The PDK used here is IHP SG13G2 with a modified .lib file: the timing, capacitance and power values were changed, while the .lef, .gds and wire RC files are unchanged. All results below are for the modified .lib, and differ from what the original PDK gives.

$ cat src/rtl/aes_job_scheduler.sv
// Round-robin front end that shares one AES-128 core among NREQ requesters,
// one job in flight, with a RUN-cycle timeout that aborts a hung core.
module aes_job_scheduler #(
   parameter int NREQ    = 4,
   parameter int IDW     = 2,
   parameter int TIMEOUT = 32,
   parameter int CNTW    = 16
) (
   input  logic                  clk,
   input  logic                  reset,
   input  logic [NREQ-1:0]       req_valid,
   output logic [NREQ-1:0]       req_ready,
   input  logic [NREQ*128-1:0]   req_pt,
   input  logic [NREQ*128-1:0]   req_key,
   output logic                  core_start,
   output logic                  core_abort,
   output logic [127:0]          core_pt,
   output logic [127:0]          core_key,
   input  logic                  core_done,
   input  logic [127:0]          core_ct,
   output logic                  rsp_valid,
   input  logic                  rsp_ready,
   output logic [IDW-1:0]        rsp_id,
   output logic [127:0]          rsp_ct,
   output logic                  rsp_err,
   output logic                  busy,
   output logic [CNTW-1:0]       jobs_done,
   output logic [CNTW-1:0]       jobs_err
);

   localparam int CW = $clog2(TIMEOUT + 1);

   typedef enum logic [1:0] {IDLE, LOAD, RUN, RESP} state_t;

   state_t          state;
   logic [IDW-1:0]  rr_ptr;
   logic [IDW-1:0]  id_q;
   logic [CW-1:0]   cnt;
   logic [127:0]    pt_q, key_q, ct_q;
   logic            err_q;

   logic [NREQ-1:0] gnt;
   logic [IDW-1:0]  gnt_id;
   logic            gnt_any;
   logic            timeout_hit;

   // Scan from rr_ptr upward with wraparound; first valid requester wins.
   always_comb begin
      int j;
      logic [IDW-1:0] jx;
      gnt     = '0;
      gnt_id  = '0;
      gnt_any = 1'b0;
      j       = 0;
      jx      = '0;
      for (int k = 0; k < NREQ; k++) begin
         j = int'(rr_ptr) + k;
         if (j >= NREQ) j = j - NREQ;
         jx = IDW'(j);
         if (!gnt_any && req_valid[jx]) begin
            gnt_any  = 1'b1;
            gnt[jx]  = 1'b1;
            gnt_id   = jx;
         end
      end
   end

   // core_done takes priority over an expiring timeout in the same cycle.
   assign timeout_hit = (state == RUN) && !core_done && (cnt == CW'(TIMEOUT - 1));

   assign req_ready  = (state == IDLE) ? gnt : '0;
   assign core_start = (state == LOAD);
   assign core_abort = timeout_hit;
   assign rsp_valid  = (state == RESP);
   assign busy       = (state != IDLE);
   assign core_pt    = pt_q;
   assign core_key   = key_q;
   assign rsp_id     = id_q;
   assign rsp_ct     = ct_q;
   assign rsp_err    = err_q;

   always_ff @(posedge clk or posedge reset) begin
      if (reset) begin
         state     <= IDLE;
         rr_ptr    <= '0;
         id_q      <= '0;
         cnt       <= '0;
         pt_q      <= '0;
         key_q     <= '0;
         ct_q      <= '0;
         err_q     <= 1'b0;
         jobs_done <= '0;
         jobs_err  <= '0;
      end else begin
         case (state)
            IDLE: if (gnt_any) begin
               pt_q  <= req_pt[int'(gnt_id)*128 +: 128];
               key_q <= req_key[int'(gnt_id)*128 +: 128];
               id_q  <= gnt_id;
               state <= LOAD;
            end
            LOAD: begin
               cnt   <= '0;
               state <= RUN;
            end
            RUN: begin
               cnt <= cnt + 1'b1;
               if (core_done) begin
                  ct_q  <= core_ct;
                  err_q <= 1'b0;
                  state <= RESP;
               end else if (timeout_hit) begin
                  ct_q  <= '0;
                  err_q <= 1'b1;
                  state <= RESP;
               end
            end
            RESP: if (rsp_ready) begin
               rr_ptr    <= (id_q == IDW'(NREQ - 1)) ? '0 : id_q + 1'b1;
               jobs_done <= jobs_done + 1'b1;
               if (err_q) jobs_err <= jobs_err + 1'b1;
               state     <= IDLE;
            end
            default: state <= IDLE;
         endcase
      end
   end

endmodule

$ cat config.mk
export PLATFORM = ihp-sg13g2
export DESIGN_NAME = aes_job_scheduler
export DESIGN_NICKNAME = d
export VERILOG_FILES = /design/src/rtl/aes_job_scheduler.sv
export SDC_FILE = /design/constraint.sdc
export NUM_CORES = 1
export LEC_CHECK = 0
export BUFFER_PORTS_ARGS = -buffer_cell sg13g2_buf_4
export CAP_MARGIN = 20
export CORE_AREA = 18 18 528 531
export CTS_CLUSTER_SIZE = 5
export DETAILED_ROUTE_END_ITERATION = 16
export DIE_AREA = 0 0 546 549
export LIB_FILES = /design/modified/sg13g2_stdcell_typ_1p20V_25C.lib
export SLEW_MARGIN = 20
export SYNTH_ARGS = -nofsm -noshare
export SYNTH_HDL_FRONTEND = slang
export SYNTH_SLANG_ARGS = --single-unit
$ cat constraint.sdc
create_clock -name clk -period 20.7 [get_ports clk]
set_input_delay 1.035 -clock clk [delete_from_list [all_inputs] [get_ports clk]]
set_output_delay 1.035 -clock clk [all_outputs]
set_load 0.02 [all_outputs]
$ cat ihp-sg13g2_excerpts/config.mk
# From ihp-sg13g2/config.mk (excerpt)
# A value set with ?= is a default, which the design's own settings replace.
export DONT_USE_CELLS += \
sg13g2_lgcp_1 \
sg13g2_sighold \
sg13g2_slgcp_1 \
sg13g2_dfrbp_2
export IO_PLACER_V ?= Metal2
export IO_PLACER_H ?= Metal3
export CORE_MARGIN ?= 17.5
export PLACE_DENSITY ?= 0.65
export MIN_ROUTING_LAYER    ?= Metal2
export MAX_ROUTING_LAYER    ?= Metal5
$ cat ihp-sg13g2_excerpts/tech.lef
# From ihp-sg13g2/lef/sg13g2_tech.lef (excerpt)
LAYER Metal1
  TYPE ROUTING ;
  DIRECTION HORIZONTAL ;
  PITCH 0.42 ;
  WIDTH 0.16 ;
END Metal1
LAYER Metal2
  TYPE ROUTING ;
  DIRECTION VERTICAL ;
  PITCH 0.48 ;
  WIDTH 0.20 ;
END Metal2
LAYER Metal3
  TYPE ROUTING ;
  DIRECTION HORIZONTAL ;
  PITCH 0.42 ;
  WIDTH 0.20 ;
END Metal3
LAYER Metal4
  TYPE ROUTING ;
  DIRECTION VERTICAL ;
  PITCH 0.48 ;
  WIDTH 0.20 ;
END Metal4
LAYER Metal5
  TYPE ROUTING ;
  DIRECTION HORIZONTAL ;
  PITCH 0.42 ;
  WIDTH 0.20 ;
END Metal5
# From ihp-sg13g2/lef/sg13g2_stdcell.lef (excerpt)
SITE CoreSite
  CLASS CORE ;
  SIZE 0.48 BY 3.78 ;
END CoreSite
$ cat ihp-sg13g2_excerpts/setRC.tcl
# From ihp-sg13g2/setRC.tcl (excerpt)
# kohm/um and pF/um, for estimates until the routed wires are extracted.
set_layer_rc -layer Metal2 -resistance 2.53519E-03 -capacitance 1.69121E-04
set_layer_rc -layer Metal3 -resistance 1.54329E-03 -capacitance 1.82832E-04
set_layer_rc -layer Metal4 -resistance 6.31424E-04 -capacitance 1.66454E-04
set_layer_rc -layer Metal5 -resistance 6.84051E-04 -capacitance 8.57431E-05
set_wire_rc -signal -resistance 2.07259E-03 -capacitance 1.73072E-04
set_wire_rc -clock -resistance 2.48603E-03 -capacitance 1.44812E-04
$ cat ihp-sg13g2_excerpts/modified/cells.lib
/* Modified .lib (not the original IHP SG13G2 values) */
/* Excerpt of the modified library that the flow read. Cells: for some kinds of gate, the type with
   the most instances after synthesis of run 1. Some cells of the worst setup path after synthesis
   of run 1 are included. Delay tables are given for some arcs of that path, cut to the rows and
   columns near its slews and loads. The other tables are samples, cut to their first index points.
   Other cells, attributes and tables are omitted. */
/* /design/modified/sg13g2_stdcell_typ_1p20V_25C.lib (modified) */
library (sg13g2_stdcell_typ_1p20V_25C) {
  delay_model : table_lookup;
  capacitive_load_unit (1,pf);
  leakage_power_unit : "1pW";
  time_unit : "1ns";
  voltage_unit : "1V";
  nom_voltage : 1.2;
  power_lut_template (POWER_7x7ds1) {
    variable_1 : input_transition_time;
    variable_2 : total_output_net_capacitance;
  }
  lu_table_template (TIMING_DELAY_7x7ds1) {
    variable_1 : input_net_transition;
    variable_2 : total_output_net_capacitance;
  }
  power_lut_template (passive_POWER_7x1ds1) {
    variable_1 : input_transition_time;
  }
  cell (sg13g2_a21o_1) {
    area : 12.7008;
    cell_leakage_power : 91.8117;
    pin (X) {
      direction : "output";
      function : "((A1*A2)+B1)";
      timing () {
        related_pin : "A1";
        timing_sense : positive_unate;
        timing_type : combinational;
        cell_rise (TIMING_DELAY_7x7ds1) {
          index_1 ("0.0186, 0.0966");
          index_2 ("0.001, 0.0234");
          values ( \
            "0.120345, 0.225675", \
            "0.173798, 0.279314" \
          );
        }
      }
      internal_power () {
        related_pin : "B1";
        rise_power (POWER_7x7ds1) {
          index_1 ("0.0186, 0.0966, 0.174");
          index_2 ("0.001, 0.0234");
          values ( \
            "0.00571132, 0.00609159", \
            "0.00538596, 0.0057087", \
            "0.00539244, 0.00560737" \
          );
        }
      }
    }
    pin (A1) {
      direction : "input";
      capacitance : 0.00255453;
    }
    pin (A2) {
      direction : "input";
      capacitance : 0.0026389;
    }
    pin (B1) {
      direction : "input";
      capacitance : 0.00247373;
    }
  }
  cell (sg13g2_and3_1) {
    area : 12.7008;
    cell_leakage_power : 118.796;
    pin (X) {
      direction : "output";
      function : "(A*B*C)";
      timing () {
        related_pin : "A";
        timing_sense : positive_unate;
        timing_type : combinational;
        cell_rise (TIMING_DELAY_7x7ds1) {
          index_1 ("0.0186, 0.0966, 0.174");
          index_2 ("0.001, 0.0234, 0.039");
          values ( \
            "0.10788, 0.19861, 0.251365", \
            "0.14604, 0.237382, 0.290483", \
            "0.173819, 0.267002, 0.32013" \
          );
        }
      }
    }
    pin (A) {
      direction : "input";
      capacitance : 0.00235822;
    }
    pin (B) {
      direction : "input";
      capacitance : 0.0023384;
    }
    pin (C) {
      direction : "input";
      capacitance : 0.00234591;
    }
  }
  cell (sg13g2_buf_1) {
    area : 7.2576;
    cell_leakage_power : 92.6663;
    pin (X) {
      direction : "output";
      function : "A";
    }
    pin (A) {
      direction : "input";
      capacitance : 0.00192388;
    }
  }
  cell (sg13g2_buf_4) {
    area : 14.5152;
    pin (X) {
      direction : "output";
      function : "A";
      timing () {
        related_pin : "A";
        timing_sense : positive_unate;
        timing_type : combinational;
        cell_fall (TIMING_DELAY_7x7ds1) {
          index_1 ("0.0186, 0.0966");
          index_2 ("0.001, 0.0936");
          values ( \
            "0.0874224, 0.177304", \
            "0.139783, 0.231077" \
          );
        }
      }
    }
    pin (A) {
      direction : "input";
      capacitance : 0.00314683;
    }
  }
  cell (sg13g2_dfrbpq_1) {
    area : 48.9888;
    cell_leakage_power : 290.994;
    pin (Q) {
      direction : "output";
      function : "IQ";
      timing () {
        related_pin : "CLK";
        timing_sense : non_unate;
        timing_type : rising_edge;
        cell_rise (TIMING_DELAY_7x7ds1) {
          index_1 ("0.0186, 0.0966");
          index_2 ("0.001, 0.0234, 0.039");
          values ( \
            "0.198516, 0.281376, 0.336387", \
            "0.246231, 0.329822, 0.38498" \
          );
        }
      }
    }
    pin (CLK) {
      direction : "input";
      capacitance : 0.00249271;
      internal_power () {
        rise_power (passive_POWER_7x1ds1) {
          index_1 ("0.0186, 0.0966");
          values ( \
            "0.0055234, 0.00533025" \
          );
        }
      }
    }
    pin (D) {
      direction : "input";
      capacitance : 0.00127766;
    }
    pin (RESET_B) {
      direction : "input";
      capacitance : 0.00457799;
    }
    ff (IQ,IQN) {
      clear : "RESET_B'";
      clocked_on : "CLK";
      next_state : "D";
    }
  }
  cell (sg13g2_inv_1) {
    area : 5.4432;
    cell_leakage_power : 61.1131;
    pin (Y) {
      direction : "output";
      function : "!(A)";
      timing () {
        related_pin : "A";
        timing_sense : negative_unate;
        timing_type : combinational;
        cell_rise (TIMING_DELAY_7x7ds1) {
          index_1 ("0.0186, 0.0966, 0.174");
          index_2 ("0.001, 0.0234, 0.039");
          values ( \
            "0.0234438, 0.0967825, 0.146076", \
            "0.0454101, 0.145212, 0.19647", \
            "0.0563836, 0.183574, 0.24081" \
          );
        }
      }
    }
    pin (A) {
      direction : "input";
      capacitance : 0.00226529;
    }
  }
  cell (sg13g2_mux2_1) {
    area : 18.144;
    cell_leakage_power : 157.657;
    pin (X) {
      direction : "output";
      function : "(!S*A0)+(S*A1)";
      timing () {
        related_pin : "A0";
        timing_sense : positive_unate;
        timing_type : combinational;
        cell_rise (TIMING_DELAY_7x7ds1) {
          index_1 ("0.0186, 0.0966");
          index_2 ("0.001, 0.0234, 0.039");
          values ( \
            "0.0793178, 0.150218, 0.194784", \
            "0.114972, 0.186207, 0.23087" \
          );
        }
      }
    }
    pin (A0) {
      direction : "input";
      capacitance : 0.0025303;
    }
    pin (A1) {
      direction : "input";
      capacitance : 0.002625;
    }
    pin (S) {
      direction : "input";
      capacitance : 0.00459578;
    }
  }
  cell (sg13g2_nand3_1) {
    area : 9.072;
    cell_leakage_power : 76.7226;
    pin (Y) {
      direction : "output";
      function : "!(A*B*C)";
      timing () {
        related_pin : "A";
        timing_sense : negative_unate;
        timing_type : combinational;
        cell_rise (TIMING_DELAY_7x7ds1) {
          index_1 ("0.0186, 0.0966, 0.174");
          index_2 ("0.001, 0.0234, 0.039");
          values ( \
            "0.0320232, 0.111734, 0.165782", \
            "0.0616178, 0.16546, 0.221246", \
            "0.0763031, 0.208154, 0.270369" \
          );
        }
      }
      internal_power () {
        related_pin : "C";
        rise_power (POWER_7x7ds1) {
          index_1 ("0.0186, 0.0966, 0.174");
          index_2 ("0.001, 0.0234, 0.039");
          values ( \
            "0.00176956, 0.00177853, 0.00174872", \
            "0.00160982, 0.00169825, 0.00169389", \
            "0.00165488, 0.00165581, 0.00167973" \
          );
        }
      }
    }
    pin (A) {
      direction : "input";
      capacitance : 0.0025054;
    }
    pin (B) {
      direction : "input";
      capacitance : 0.00261826;
    }
    pin (C) {
      direction : "input";
      capacitance : 0.00259188;
    }
  }
  cell (sg13g2_nor2_1) {
    area : 7.2576;
    cell_leakage_power : 92.8743;
    pin (Y) {
      direction : "output";
      function : "!(A+B)";
      timing () {
        related_pin : "A";
        timing_sense : negative_unate;
        timing_type : combinational;
        cell_rise (TIMING_DELAY_7x7ds1) {
          index_1 ("0.0186, 0.0966, 0.174");
          index_2 ("0.001, 0.0234, 0.039");
          values ( \
            "0.0679556, 0.280126, 0.425568", \
            "0.106289, 0.330545, 0.476476", \
            "0.127118, 0.374538, 0.52233" \
          );
        }
      }
      timing () {
        related_pin : "B";
        timing_sense : negative_unate;
        timing_type : combinational;
        cell_fall (TIMING_DELAY_7x7ds1) {
          index_1 ("0.0186, 0.0966, 0.174");
          index_2 ("0.001, 0.0234, 0.039");
          values ( \
            "0.0355407, 0.11946, 0.175302", \
            "0.0699783, 0.194045, 0.254649", \
            "0.0883606, 0.249734, 0.321065" \
          );
        }
      }
    }
    pin (A) {
      direction : "input";
      capacitance : 0.00307109;
    }
    pin (B) {
      direction : "input";
      capacitance : 0.00294825;
    }
  }
  cell (sg13g2_nor4_1) {
    area : 10.8864;
    pin (Y) {
      direction : "output";
      function : "!(A+B+C+D)";
      timing () {
        related_pin : "C";
        timing_sense : negative_unate;
        timing_type : combinational;
        cell_rise (TIMING_DELAY_7x7ds1) {
          index_1 ("0.0186, 0.0966");
          index_2 ("0.001, 0.0234");
          values ( \
            "0.158163, 0.590568", \
            "0.196937, 0.632427" \
          );
        }
      }
    }
    pin (A) {
      direction : "input";
      capacitance : 0.00301662;
    }
    pin (B) {
      direction : "input";
      capacitance : 0.00303303;
    }
    pin (C) {
      direction : "input";
      capacitance : 0.00300205;
    }
    pin (D) {
      direction : "input";
      capacitance : 0.00286092;
    }
  }
  cell (sg13g2_o21ai_1) {
    area : 9.072;
    cell_leakage_power : 130.439;
    pin (Y) {
      direction : "output";
      function : "!((A1+A2)*B1)";
      timing () {
        related_pin : "A1";
        timing_sense : negative_unate;
        timing_type : combinational;
        cell_rise (TIMING_DELAY_7x7ds1) {
          index_1 ("0.0186, 0.0966, 0.174");
          index_2 ("0.001, 0.0234, 0.039");
          values ( \
            "0.0728572, 0.243753, 0.360773", \
            "0.10393, 0.279075, 0.396402", \
            "0.124134, 0.309304, 0.427061" \
          );
        }
      }
    }
    pin (A1) {
      direction : "input";
      capacitance : 0.00320297;
    }
    pin (A2) {
      direction : "input";
      capacitance : 0.00317357;
    }
    pin (B1) {
      direction : "input";
      capacitance : 0.00304915;
    }
  }
  cell (sg13g2_xnor2_1) {
    area : 14.5152;
    cell_leakage_power : 130.494;
    pin (Y) {
      direction : "output";
      function : "!(A^B)";
      timing () {
        related_pin : "A";
        timing_sense : non_unate;
        timing_type : combinational;
        cell_rise (TIMING_DELAY_7x7ds1) {
          index_1 ("0.0186, 0.0966");
          index_2 ("0.001, 0.0234");
          values ( \
            "0.106072, 0.363509", \
            "0.159779, 0.426237" \
          );
        }
      }
    }
    pin (A) {
      direction : "input";
      capacitance : 0.00483474;
    }
    pin (B) {
      direction : "input";
      capacitance : 0.00437595;
    }
  }
}
(results with the modified .lib)
Cells and area after synthesis of run 1, for the excerpt's cell types
{"cell_type": "a21o_1", "n": 643, "area_um2": 8166.6}
{"cell_type": "nand3_1", "n": 526, "area_um2": 4771.9}
{"cell_type": "inv_1", "n": 524, "area_um2": 2852.2}
{"cell_type": "dfrbpq_1", "n": 429, "area_um2": 21016.2}
{"cell_type": "o21ai_1", "n": 273, "area_um2": 2476.7}
{"cell_type": "and3_1", "n": 261, "area_um2": 3314.9}
{"cell_type": "buf_1", "n": 174, "area_um2": 1262.8}
{"cell_type": "buf_4", "n": 30, "area_um2": 435.5}
{"cell_type": "xnor2_1", "n": 23, "area_um2": 333.8}
{"cell_type": "nor2_1", "n": 14, "area_um2": 101.6}
{"cell_type": "nor4_1", "n": 3, "area_um2": 32.7}
{"cell_type": "mux2_1", "n": 1, "area_um2": 18.1}
{"cell_type": "types not in the excerpt (18)", "n": 908, "area_um2": 8571.1}
{"cell_type": "all cells", "n": 3809, "area_um2": 53354.1}

Cell delays on the worst setup path before layout of run 1
Ideal clock, no wire load.
{"block": "synth_launch", "kind": "input-to-output", "port_arrival_ns": 1.0350}
{"cell_type": "buf_4", "pins": "A to X", "edge_in_out": "fall to fall", "input_slew_ns": 0.0000, "load_pF": 0.0199, "arc_delay_ns": 0.0932}
{"cell_type": "nor2_1", "pins": "A to Y", "edge_in_out": "fall to rise", "input_slew_ns": 0.0414, "load_pF": 0.0058, "arc_delay_ns": 0.1253}
{"cell_type": "nor2_1", "pins": "B to Y", "edge_in_out": "rise to fall", "input_slew_ns": 0.1143, "load_pF": 0.0030, "arc_delay_ns": 0.0859}
{"cell_type": "nor4_1", "pins": "C to Y", "edge_in_out": "fall to rise", "input_slew_ns": 0.0566, "load_pF": 0.0200, "arc_delay_ns": 0.5451}
{"block": "synth_capture", "t_arrival_ns": 1.8846, "t_required_ns": 19.6650, "path_slack_ns": 17.7804}

(results with the modified .lib)
==> results.txt, run 1 <==
first-pass GRT wire length - 365,000 um
final-stage net count - 6,867
Remaining DRCs - 0
Die Height - 549 um
Vias - 35,100
CTS tree - built
Synth Cell Area - 53,400 um^2
f_max - 230 MHz
status - complete, but fails checks
clock group share of total power - 0.242
drt first pass iters - 7
htree depth - 4
fill cell count - 17,200
Synth Instances - 3,809
TAP cells - 0
total CTS buffers - 103
Max Cap Violations - 0
post-route insts no fill - 5,716
crit-path max FO - 8
Area growth, synth to finish - 53.2%
violated checks - fanout limit
Clk Tree Root Cell - buf_16
Compound-Gate Fraction of Synth Area - 0.245
Setup Skew - 34.3 ps
Post-CTS Resized - 0
share of layout cells above drive strength 1 - 0.298
post-layout min period - 4350 ps
part of the Yosys area used for sequential elements - 0.394
top-level I/O count - 1,587
max-fanout violation count - 1
Power Dens Cells - 40.5 nW/um^2
crit path launch type - input pin
initial core utilization - 0.205
Synth cell types - 30
Slew Limit Fails - 0
sequential power share - 0.292
initial DRC count - 2,548
area share of the largest cell type after synthesis - 0.394
sw frac - 0.444
largest net degree at the start of global routing - 17
routed wire length - 279,000 um
Syn Nets - 4,969
antenna viol nets, final - 0
Synth Register Bits - 429
number of global-route vias before repair - 36,600
CP arrival - 4670 ps
final hold slack - 390 ps
DPL Wire Length - 250,000 um
dominant cell type by area after synthesis - dfrbpq_1
area fraction in and, or, nand and nor cells after synthesis - 0.221
Worst-Margin Slew - 964 ps
number of diodes - 0
CTS max path bufs - 3
maximum vdd drop - 1250 uV
Placed Instances - 5,602
Setup CP Type - in -> reg
GPL Wtd Cong - 0.715
CP Capture Type - flip-flop
Internal - 1.83 mW
Core Area - 260,000 um^2
final setup fails - 0
Tcrit/Tclk final - 0.210
XOR/XNOR Fraction of Synth Area - 0.00925
Comb pwr share - 0.466
Mean Syn Cell Area - 14.0 um^2
DIE AREA - 300,000 um^2
Clock Latency Late Sink - 520 ps
Hold Violations, Final - 0
Die W - 546 um
Top FF cell, synth - dfrbpq_1
Worst-path clk slew - 30 ps
drt wl/cell - 48.9 um
yosys warns - 1
Slew HR - 0.615
TNS Setup - 0 ps
largest family of logic cells by synthesized area - compound AO/OA/AOI/OAI gates
GRT Total Usage - 0.115
Synth area leaders - dfrbpq_1, a21o_1, nand3_1
GRT overflow - 0
FP Rows - 135
Hold Buf Count CTS - 0
NetSw - 1.47 mW
Worst EP required - 21,020 ps
CTS Sinks - 429
Post-CTS Setup Inserts - 0
DR vias/cell - 6.15
I/O Buffers - 1,586
RSZ-0062 raised after global routing - no
worst min-delay path category - reg -> reg
initial antenna violation count - 6
mux cell area share after synthesis - 0.000340
Leak - 11,400 nW
## routing by layer
metal,part of all wire,routed length [um],track usage
Metal3,0.52,145000,0.216
Metal5,0.0061,1710,0.00222
Metal2,0.44,122000,0.238
Metal4,0.039,10900,0.00658
## synthesized netlist by cell type, drive strengths merged (4+ instances only)
library cell / n
nand4: 4
nand2: 276
buf: 392
and3: 261
inv: 525
o21ai: 273
a21oi: 265
xnor2: 23
xor2: 11
dfrbpq: 429
nand3: 526
and4: 4
nor2b: 6
nor2: 15
a21o: 643
nor3: 6
nor4: 4
and2: 135
## per-stage QoR
stage	cell area, um^2	setup slack, ps	power [mW]	util
floorplan	53400	11680	1.75	-
global placement	76600	15720	2.48	0.295
detailed placement	76600	15630	2.50	0.295
CTS	81800	16250	3.30	0.314
global route	81800	15940	3.50	0.314
finish	81800	16350	3.31	0.314
## kinds of logic after synthesis
kind of cell / Yosys count
mux: 1
simple gates: 1243
flops: 429
buf+inv: 917
xor+xnor: 34
compound gates: 1185
## placed cells by master, fill, tap and decap left out, drive strengths merged
master,count
nand3b,3
xor2,11
nand4,4
nor2b,6
nand2,276
and2,135
nor3,6
a221oi,1
and4,4
xnor2,23
a21oi,265
inv,526
mux2,1
nand2b,3
dfrbpq,429
nor2,15
o21ai,273
nor4,4
nand3,526
a22oi,3
a21o,643
and3,261
buf,2298
## flip-flops by register name (all words and copies together), names as in the netlist
register	count
cnt	6
core_pt	128
rsp_ct	128
jobs_err	16
rr_ptr	2
core_key	128
state	2
rsp_id	2
rsp_err	1
jobs_done	16
## power groups by stage
| stage | Combinational [mW] | Clock (mW) | Sequential, mW |
|---|---|---|---|
| 6_report | 1.54 | 0.800 | 0.967 |
| 5_1_grt | 1.67 | 0.834 | 0.993 |
| 4_1_cts | 1.53 | 0.796 | 0.966 |
| 3_5_place_dp | 1.53 | 0 | 0.969 |
| 3_3_place_gp | 1.52 | 0 | 0.962 |
| 2_1_floorplan | 0.636 | 0 | 1.11 |
## worst paths after layout
check,to,from,slack [ps],cells past startpoint
worst max register to register,core_pt[33]$_DFFE_PP0P_,rr_ptr[0]$_DFFE_PP0P_,16780,11
worst max-delay path,core_pt[33]$_DFFE_PP0P_,req_valid[2],16350,12
worst min-delay path,core_key[79]$_DFFE_PP0P_,core_key[79]$_DFFE_PP0P_,390,2
max in group asynchronous,core_pt[57]$_DFFE_PP0P_,reset,16590,12
min in group asynchronous,rsp_ct[116]$_DFFE_PP0P_,reset,850,2
worst min register to register,core_key[79]$_DFFE_PP0P_,core_key[79]$_DFFE_PP0P_,390,2
## critical path, cell delays in order
cell      delay [ps]
buf_4            100
buf_1            200
a221oi_1         260
o21ai_1          810
buf_1            440
buf_1            270
buf_1            280
buf_1            310
buf_1            320
buf_1            310
a21o_1           190
nand3_1          130
## area by class of cell
| type | count | area [um^2] | area share |
|---|---|---|---|
| clock inverters | 1 | 5.44 | 0.0000666 |
| repair buffers | 2185 | 27400 | 0.335 |
| multi-input cells | 2463 | 25400 | 0.310 |
| flip-flops and latches | 429 | 21000 | 0.257 |
| inverters | 525 | 2860 | 0.0350 |
| clock buffers | 113 | 5130 | 0.0627 |
Note: power is estimated with default switching activity, not from simulation.
==> inputs of run 2 (changes only) <==
--- a/config.mk
+++ b/config.mk
@@ -7,10 +7,10 @@
 export LEC_CHECK = 0
 export BUFFER_PORTS_ARGS = -buffer_cell sg13g2_buf_4
 export CAP_MARGIN = 20
-export CORE_AREA = 18 18 528 531
+export CORE_AREA = 18 18 525 528
 export CTS_CLUSTER_SIZE = 5
 export DETAILED_ROUTE_END_ITERATION = 16
-export DIE_AREA = 0 0 546 549
+export DIE_AREA = 0 0 543 546
 export LIB_FILES = /design/modified/sg13g2_stdcell_typ_1p20V_25C.lib
 export SLEW_MARGIN = 20
 export SYNTH_ARGS = -nofsm -noshare
==> constraint.sdc (replaced) <==
create_clock -name clk -period 3.5 [get_ports clk]
set_input_delay 0.175 -clock clk [delete_from_list [all_inputs] [get_ports clk]]
set_output_delay 0.175 -clock clk [all_outputs]
set_load 0.02 [all_outputs]
(results with the modified .lib)
==> results.txt, run 2 (synthesized netlist as in run 1, its figures left out) <==
status - complete, but fails checks (unchanged)
violated checks - fanout limit (unchanged)
max-fanout violation count - 1 (unchanged)
sw frac - 0.445 (was 0.444)
GPL Wtd Cong - 0.698 (was 0.715)
RSZ-0062 raised after global routing - yes (was no)
TAP cells - 0 (unchanged)
final setup fails - 0 (unchanged)
CP Capture Type - flip-flop (unchanged)
Clk Tree Root Cell - buf_16 (unchanged)
post-route insts no fill - 6,110 (was 5,716)
Clock Latency Late Sink - 520 ps (about the same)
Worst EP required - 3860 ps (was 21,020 ps)
top-level I/O count - 1,587 (unchanged)
Hold Path Stages - 5 (was 2)
htree depth - 4 (unchanged)
NetSw - 8.98 mW (was 1.47 mW)
clock group share of total power - 0.233 (was 0.242)
share of layout cells above drive strength 1 - 0.288 (was 0.298)
Slew HR - 0.768 (was 0.615)
Placed Instances - 5,633 (was 5,602)
total CTS buffers - 103 (unchanged)
Internal - 11.2 mW (was 1.83 mW)
combined area of the multi-input logic cells - 25,400 um^2 (unchanged)
initial DRC count - 3,060 (was 2,548)
I/O Buffers - 1,586 (unchanged)
CP arrival - 3710 ps (was 4670 ps)
DPL Wire Length - 254,000 um (was 250,000 um)
commonest non-fill, non-tap cells in the layout - buf_4, a21o_1, buf_1 (unchanged)
first-pass GRT wire length - 382,000 um (was 365,000 um)
Hold Violations, Final - 0 (unchanged)
final core occ - 0.343 (was 0.314)
sequential power share - 0.285 (was 0.292)
Area growth, synth to finish - 64.9% (was 53.2%)
GRT overflow - 0 (unchanged)
final-stage net count - 7,258 (was 6,867)
CTS Sinks - 429 (unchanged)
Worst-Margin Slew - 583 ps (was 964 ps)
Die Height - 546 um (was 549 um)
FP Rows - 134 (was 135)
Slew Limit Fails - 0 (unchanged)
initial antenna violation count - 12 (was 6)
f_max - 298 MHz
initial core utilization - 0.208 (was 0.205)
reg2reg path depth - 12 (was 11)
Max Cap Violations - 0 (unchanged)
maximum vdd drop - 8440 uV (was 1250 uV)
CTS tree - built (unchanged)
DR vias/cell - 6.17 (was 6.15)
Remaining DRCs - 0 (unchanged)
GRT Total Usage - 0.122 (was 0.115)
Worst-path clk slew - 30 ps (about the same)
CTS max path bufs - 3 (unchanged)
Die W - 543 um (was 546 um)
crit path launch type - flip-flop (was input pin)
Leak - 11,000 nW (was 11,400 nW)
antenna viol nets, final - 0 (unchanged)
routed wire length - 292,000 um (was 279,000 um)
register area - 21,000 um^2 (unchanged)
Core Area - 257,000 um^2 (was 260,000 um^2)
Power Dens Cells - 229 nW/um^2 (was 40.5 nW/um^2)
Tcrit/Tclk final - 0.959
crit-path max FO - 8 (unchanged)
largest net degree at the start of global routing - 17 (unchanged)
Vias - 37,700 (was 35,100)
DIE AREA - 296,000 um^2 (was 300,000 um^2)
worst min-delay path category - in -> reg (was reg -> reg)
drt wl/cell - 47.7 um (was 48.9 um)
fill cell count - 16,400 (was 17,200)
Comb pwr share - 0.483 (was 0.466)
post-layout min period - 3360 ps
commonest non-fill, non-tap cell in the layout - buf_4 (unchanged)
number of global-route vias before repair - 38,800 (was 36,600)
Setup Skew - 37.6 ps (was 34.3 ps)
Setup CP Type - reg -> reg (was in -> reg)
drt first pass iters - 5 (was 7)
-- run 2: changes by cell type in the layout (fill, tap and decap cells not counted) --
cell and change:
buf_1 -21, antennanp +3, dlygate4sd3_1 +358, inv_1 -1
buf_2 +51, buf_4 +3, inv_4 +1
-- run 2: layout make-up --
type / count / area share
Sequential cell: 429 / 0.239
Antenna cell: 3 / 0.000186
Clock buffer: 113 / 0.0583
Clock inverter: 1 / 0.0000619
Multi-Input combinational cell: 2463 / 0.288
Timing Repair Buffer: 2576 / 0.382
Inverter: 525 / 0.0326
-- run 2: power by group through the flow --
stage          sequential [mW]  clock, mW  combinational (mW)
4_1_cts                   5.71       4.67                9.60
3_5_place_dp              5.72          0                9.14
6_report                  5.74       4.69                9.73
2_1_floorplan             6.49          0                3.76
5_1_grt                   5.87       4.91                10.5
3_3_place_gp              5.69          0                9.06
-- run 2: per-stage QoR --
step           worst slack (ps)  area, um^2  hold slack, ps  total power [mW]  TNS, ps
3_3_place_gp                448       76900             373              14.7        0
3_5_place_dp                384       76900             380              14.9        0
2_1_floorplan              1070       53400             391              10.3        0
4_1_cts                    48.7       87900          0.0669              20.0        0
6_report                    144       88000            79.7              20.2        0
5_1_grt                   -36.0       88000            12.1              21.3    -86.1
-- run 2: timing repair --
action,in CTS,in global routing
hold buffers,358,0
setup buffers,0,2
gates resized for setup,0,8
endpoints found under the setup margin,0,35
endpoints found under the hold margin,256,0
-- run 2: worst paths after layout --
| path | from | to | slack, ps |
|---|---|---|---|
| hold / removal | req_key[351] | core_key[95]$_DFFE_PP0P_ | 80 |
| min in group asynchronous | reset | rsp_ct[10]$_DFFE_PP0P_ | 340 |
| setup / recovery | rr_ptr[1]$_DFFE_PP0P_ | core_pt[110]$_DFFE_PP0P_ | 140 |
| max in group asynchronous | reset | rsp_ct[12]$_DFFE_PP0P_ | 1820 |
| hold reg to reg | core_key[73]$_DFFE_PP0P_ | core_key[73]$_DFFE_PP0P_ | 390 |
| setup reg to reg | rr_ptr[1]$_DFFE_PP0P_ | core_pt[110]$_DFFE_PP0P_ | 140 |
-- run 2: routing by layer --
layer	routed length (um)	vias to the layer above	global-route usage
Metal1	-	17700	-
Metal5	3280	-	0.00451
Metal3	148000	1567	0.223
Metal2	126000	18300	0.253
Metal4	14600	114	0.00983
-- run 2: worst max-delay path: stages, from the launching register on --
cell           delay (ps)
dfrbpq_1              240
buf_1                 180
nand2_1                90
a21o_1                280
buf_4                 280
buf_1                 260
buf_1                 250
buf_1                 260
buf_1                 250
a21oi_1               150
o21ai_1               190
nand3_1               160
dlygate4sd3_1         590
==> inputs of run 3 (changes only) <==
--- a/config.mk
+++ b/config.mk
@@ -5,12 +5,13 @@
 export SDC_FILE = /design/constraint.sdc
 export NUM_CORES = 1
 export LEC_CHECK = 0
+export ABC_AREA = 1
 export BUFFER_PORTS_ARGS = -buffer_cell sg13g2_buf_4
 export CAP_MARGIN = 20
-export CORE_AREA = 18 18 525 528
+export CORE_AREA = 18 18 520 523
 export CTS_CLUSTER_SIZE = 5
 export DETAILED_ROUTE_END_ITERATION = 16
-export DIE_AREA = 0 0 543 546
+export DIE_AREA = 0 0 538 541
 export LIB_FILES = /design/modified/sg13g2_stdcell_typ_1p20V_25C.lib
 export SLEW_MARGIN = 20
 export SYNTH_ARGS = -nofsm -noshare
(results with the modified .lib)
==> results.txt, run 3 <==
area share of the largest cell type after synthesis - 0.412 (was 0.394)
Synth area leaders - dfrbpq_1, nand3_1, nand2_1 (was dfrbpq_1, a21o_1, nand3_1)
count leader, synth - nand3_1 (was a21o_1)
total CTS buffers - 103 (unchanged)
sw frac - 0.516 (was 0.445)
clock group share of total power - 0.179 (was 0.233)
CTS max path bufs - 3 (unchanged)
Leak - 10,700 nW (was 11,000 nW)
drt first pass iters - 5 (unchanged)
Tcrit/Tclk final - 0.953 (was 0.959)
CP Capture Type - flip-flop (unchanged)
CP max-delay cell - buf_1 (was dlygate4sd3_1)
Power Dens Cells - 282 nW/um^2 (was 229 nW/um^2)
yosys warns - 1 (unchanged)
Slew HR - 0.746 (was 0.768)
Setup CP Type - reg -> reg (unchanged)
commonest non-fill, non-tap cell in the layout - buf_4 (unchanged)
largest net degree at the start of global routing - 17 (unchanged)
Core Area - 252,000 um^2 (was 257,000 um^2)
max-fanout violation count - 2 (was 1)
Synth cell types - 25 (was 30)
CTS Sinks - 429 (unchanged)
Max Cap Violations - 0 (unchanged)
Worst Path Buf+Inv - 7 (unchanged)
Slew Limit Fails - 0 (unchanged)
antenna viol nets, final - 0 (unchanged)
Mean Syn Cell Area - 13.6 um^2 (was 14.0 um^2)
final setup fails - 0 (unchanged)
violated checks - fanout limit (unchanged)
I/O Buffers - 1,586 (unchanged)
Hold Violations, Final - 0 (unchanged)
Synth Cell Area - 51,000 um^2 (was 53,400 um^2)
NetSw - 13.5 mW (was 8.98 mW)
Remaining DRCs - 0 (unchanged)
cell chain of the critical path - buf_2, nand2_1, nand3_1, nand2_1, inv_2, nand2_1, inv_1, o21ai_1, nand2_2, buf_4, buf_1, buf_1, buf_1, nand2_1, o21ai_1, nand2_1, nand3_1 (was buf_1, nand2_1, a21o_1, buf_4, buf_1, buf_1, buf_1, buf_1, a21oi_1, o21ai_1, nand3_1, dlygate4sd3_1)
Final Cell Area - 92,500 um^2 (was 88,000 um^2)
post-layout min period - 3330 ps (was 3360 ps)
Metal4 Wirelength - 20,800 um (was 14,600 um)
crit path launch type - flip-flop (unchanged)
Die W - 538 um (was 543 um)
status - complete, but fails checks (unchanged)
Synth Instances - 3,753 (was 3,809)
Worst EP required - 3850 ps (was 3860 ps)
number of global-route vias before repair - 39,300 (was 38,800)
TAP cells - 0 (unchanged)
top-level I/O count - 1,587 (unchanged)
GRT overflow - 0 (unchanged)
FP Rows - 133 (was 134)
drt wl/cell - 44.6 um (was 47.7 um)
initial DRC count - 3,842 (was 3,060)
dominant cell type by area after synthesis - dfrbpq_1 (unchanged)
part of the Yosys area used for sequential elements - 0.412 (was 0.394)
family with the most delay on the worst path - buffers and inverters (unchanged)
commonest non-fill, non-tap cells in the layout - buf_4, dlygate4sd3_1, nand3_1 (was buf_4, a21o_1, buf_1)
final hold slack - 59.7 ps (was 79.7 ps)
CTS tree - built (unchanged)
GRT Total Usage - 0.123 (was 0.122)
f_max - 300 MHz (was 298 MHz)
sequential power share - 0.227 (was 0.285)
largest stage delay on the critical path - 360 ps (was 590 ps)
initial core utilization - 0.202 (was 0.208)
Worst-Margin Slew - 636 ps (was 583 ps)
initial antenna violation count - 46 (was 12)
Placed Instances - 5,562 (was 5,633)
CP arrival - 3680 ps (was 3710 ps)
Vias - 39,800 (was 37,700)
fill cell count - 15,300 (was 16,400)
Synth Register Bits - 429 (unchanged)
Clock Latency Late Sink - 520 ps (about the same)
routed wire length - 293,000 um (was 292,000 um)
Top FF cell, synth - dfrbpq_1 (unchanged)
crit-path max FO - 8 (unchanged)
htree depth - 4 (unchanged)
share of layout cells above drive strength 1 - 0.279 (was 0.288)
TNS Setup - 0 ps (unchanged)
Internal - 12.6 mW (was 11.2 mW)
Worst path most repeated cell - nand2_1 (was buf_1)
DP Area - 72,600 um^2 (was 76,900 um^2)
GPL Wtd Cong - 0.670 (was 0.698)
first-pass GRT wire length - 382,000 um (about the same)
final-stage net count - 7,722 (was 7,258)
Area growth, synth to finish - 81.3% (was 64.9%)
DIE AREA - 291,000 um^2 (was 296,000 um^2)
worst min-delay path category - in -> reg (unchanged)
Setup Skew - 20.4 ps (was 37.6 ps)
Clk Tree Root Cell - buf_16 (unchanged)
maximum vdd drop - 10,500 uV (was 8440 uV)
Metal3 Wirelength - 148,000 um (about the same)
DR vias/cell - 6.05 (was 6.17)
Syn Nets - 4,913 (was 4,969)
Comb pwr share - 0.594 (was 0.483)
Die Height - 541 um (was 546 um)
post-route insts no fill - 6,575 (was 6,110)
DPL Wire Length - 233,000 um (was 254,000 um)
Post-synth top cells - nand3_1, nand2_1, nand2b_1 (was a21o_1, nand3_1, inv_1)
Worst-path clk slew - 40 ps (was 30 ps)
WL Metal2 - 122,000 um (was 126,000 um)
[run 3: final timing paths]
path / startpoint / endpoint / slack, ps / cells after the start
max: rr_ptr[0]$_DFFE_PP0P_ / core_pt[28]$_DFFE_PP0P_ / 170 / 17
min: req_key[346] / core_key[90]$_DFFE_PP0P_ / 60 / 4
max reg2reg: rr_ptr[0]$_DFFE_PP0P_ / core_pt[28]$_DFFE_PP0P_ / 170 / 17
min reg2reg: cnt[3]$_DFFE_PP0P_ / cnt[3]$_DFFE_PP0P_ / 370 / 1
max in group asynchronous: reset / jobs_err[7]$_DFFE_PP0P_ / 2040 / 6
min in group asynchronous: reset / rsp_ct[109]$_DFFE_PP0P_ / 370 / 3
[run 3: cells by family (layout without fill, tap and decap cells)]
group                     count (synthesis)  count (layout)  share of synthesized area
AOI/OAI and AO/OA                       322             322                     0.0574
buffers and inverters                   754            3572                      0.153
xor gates and xnor gates                 29              29                    0.00825
and+or+nand+nor                        2219            2219                      0.369
DFF                                     429             429                      0.412
other                                     0               4                          0
[run 3: metal layers]
metal / part of all wire / up-vias / global-route usage
Metal3: 0.50 / 2574 / 0.225
Metal1: - / 17800 / -
Metal2: 0.42 / 19200 / 0.253
Metal5: 0.0086 / - / 0.00162
Metal4: 0.071 / 240 / 0.0124
[run 3: repair_timing]
item,4_1_cts,5_1_grt
setup endpoints to repair,0,115
hold buffers,841,54
endpoints found under the hold margin,359,40
setup buffers,0,0
resized for setup,0,33
[run 3: worst min-delay path: stages]
cell and delay (ps):
buf_4 90, nand2b_1 100, nand3_1 60, nand3_1 90
[run 3: area by class of cell]
class	instances	area, um^2	share of cell area
diodes	4	21.8	0.000235
clock inverters	1	5.44	0.0000589
multi-input cells	2570	22200	0.240
repair buffers	2983	41500	0.448
inverters	475	2660	0.0287
flip-flops and latches	429	21000	0.227
clock buffers	113	5130	0.0554
[run 3: stage by stage]
step,setup WS (ps),power [mW],utilization
floorplan,1070,14.8,-
global placement,269,19.5,0.288
detailed placement,199,19.7,0.288
CTS,19.5,25.2,0.363
global route,-41.1,27.8,0.367
finish,165,26.1,0.367
[run 3: power groups by stage]
stage               sequential [mW]  combinational, mW  clock [mW]
floorplan                      6.74               8.02           0
global placement               5.83               13.7           0
detailed placement             5.87               13.8           0
CTS                            5.87               14.6        4.66
global route                   6.05               16.9        4.89
finish                         5.92               15.5        4.67
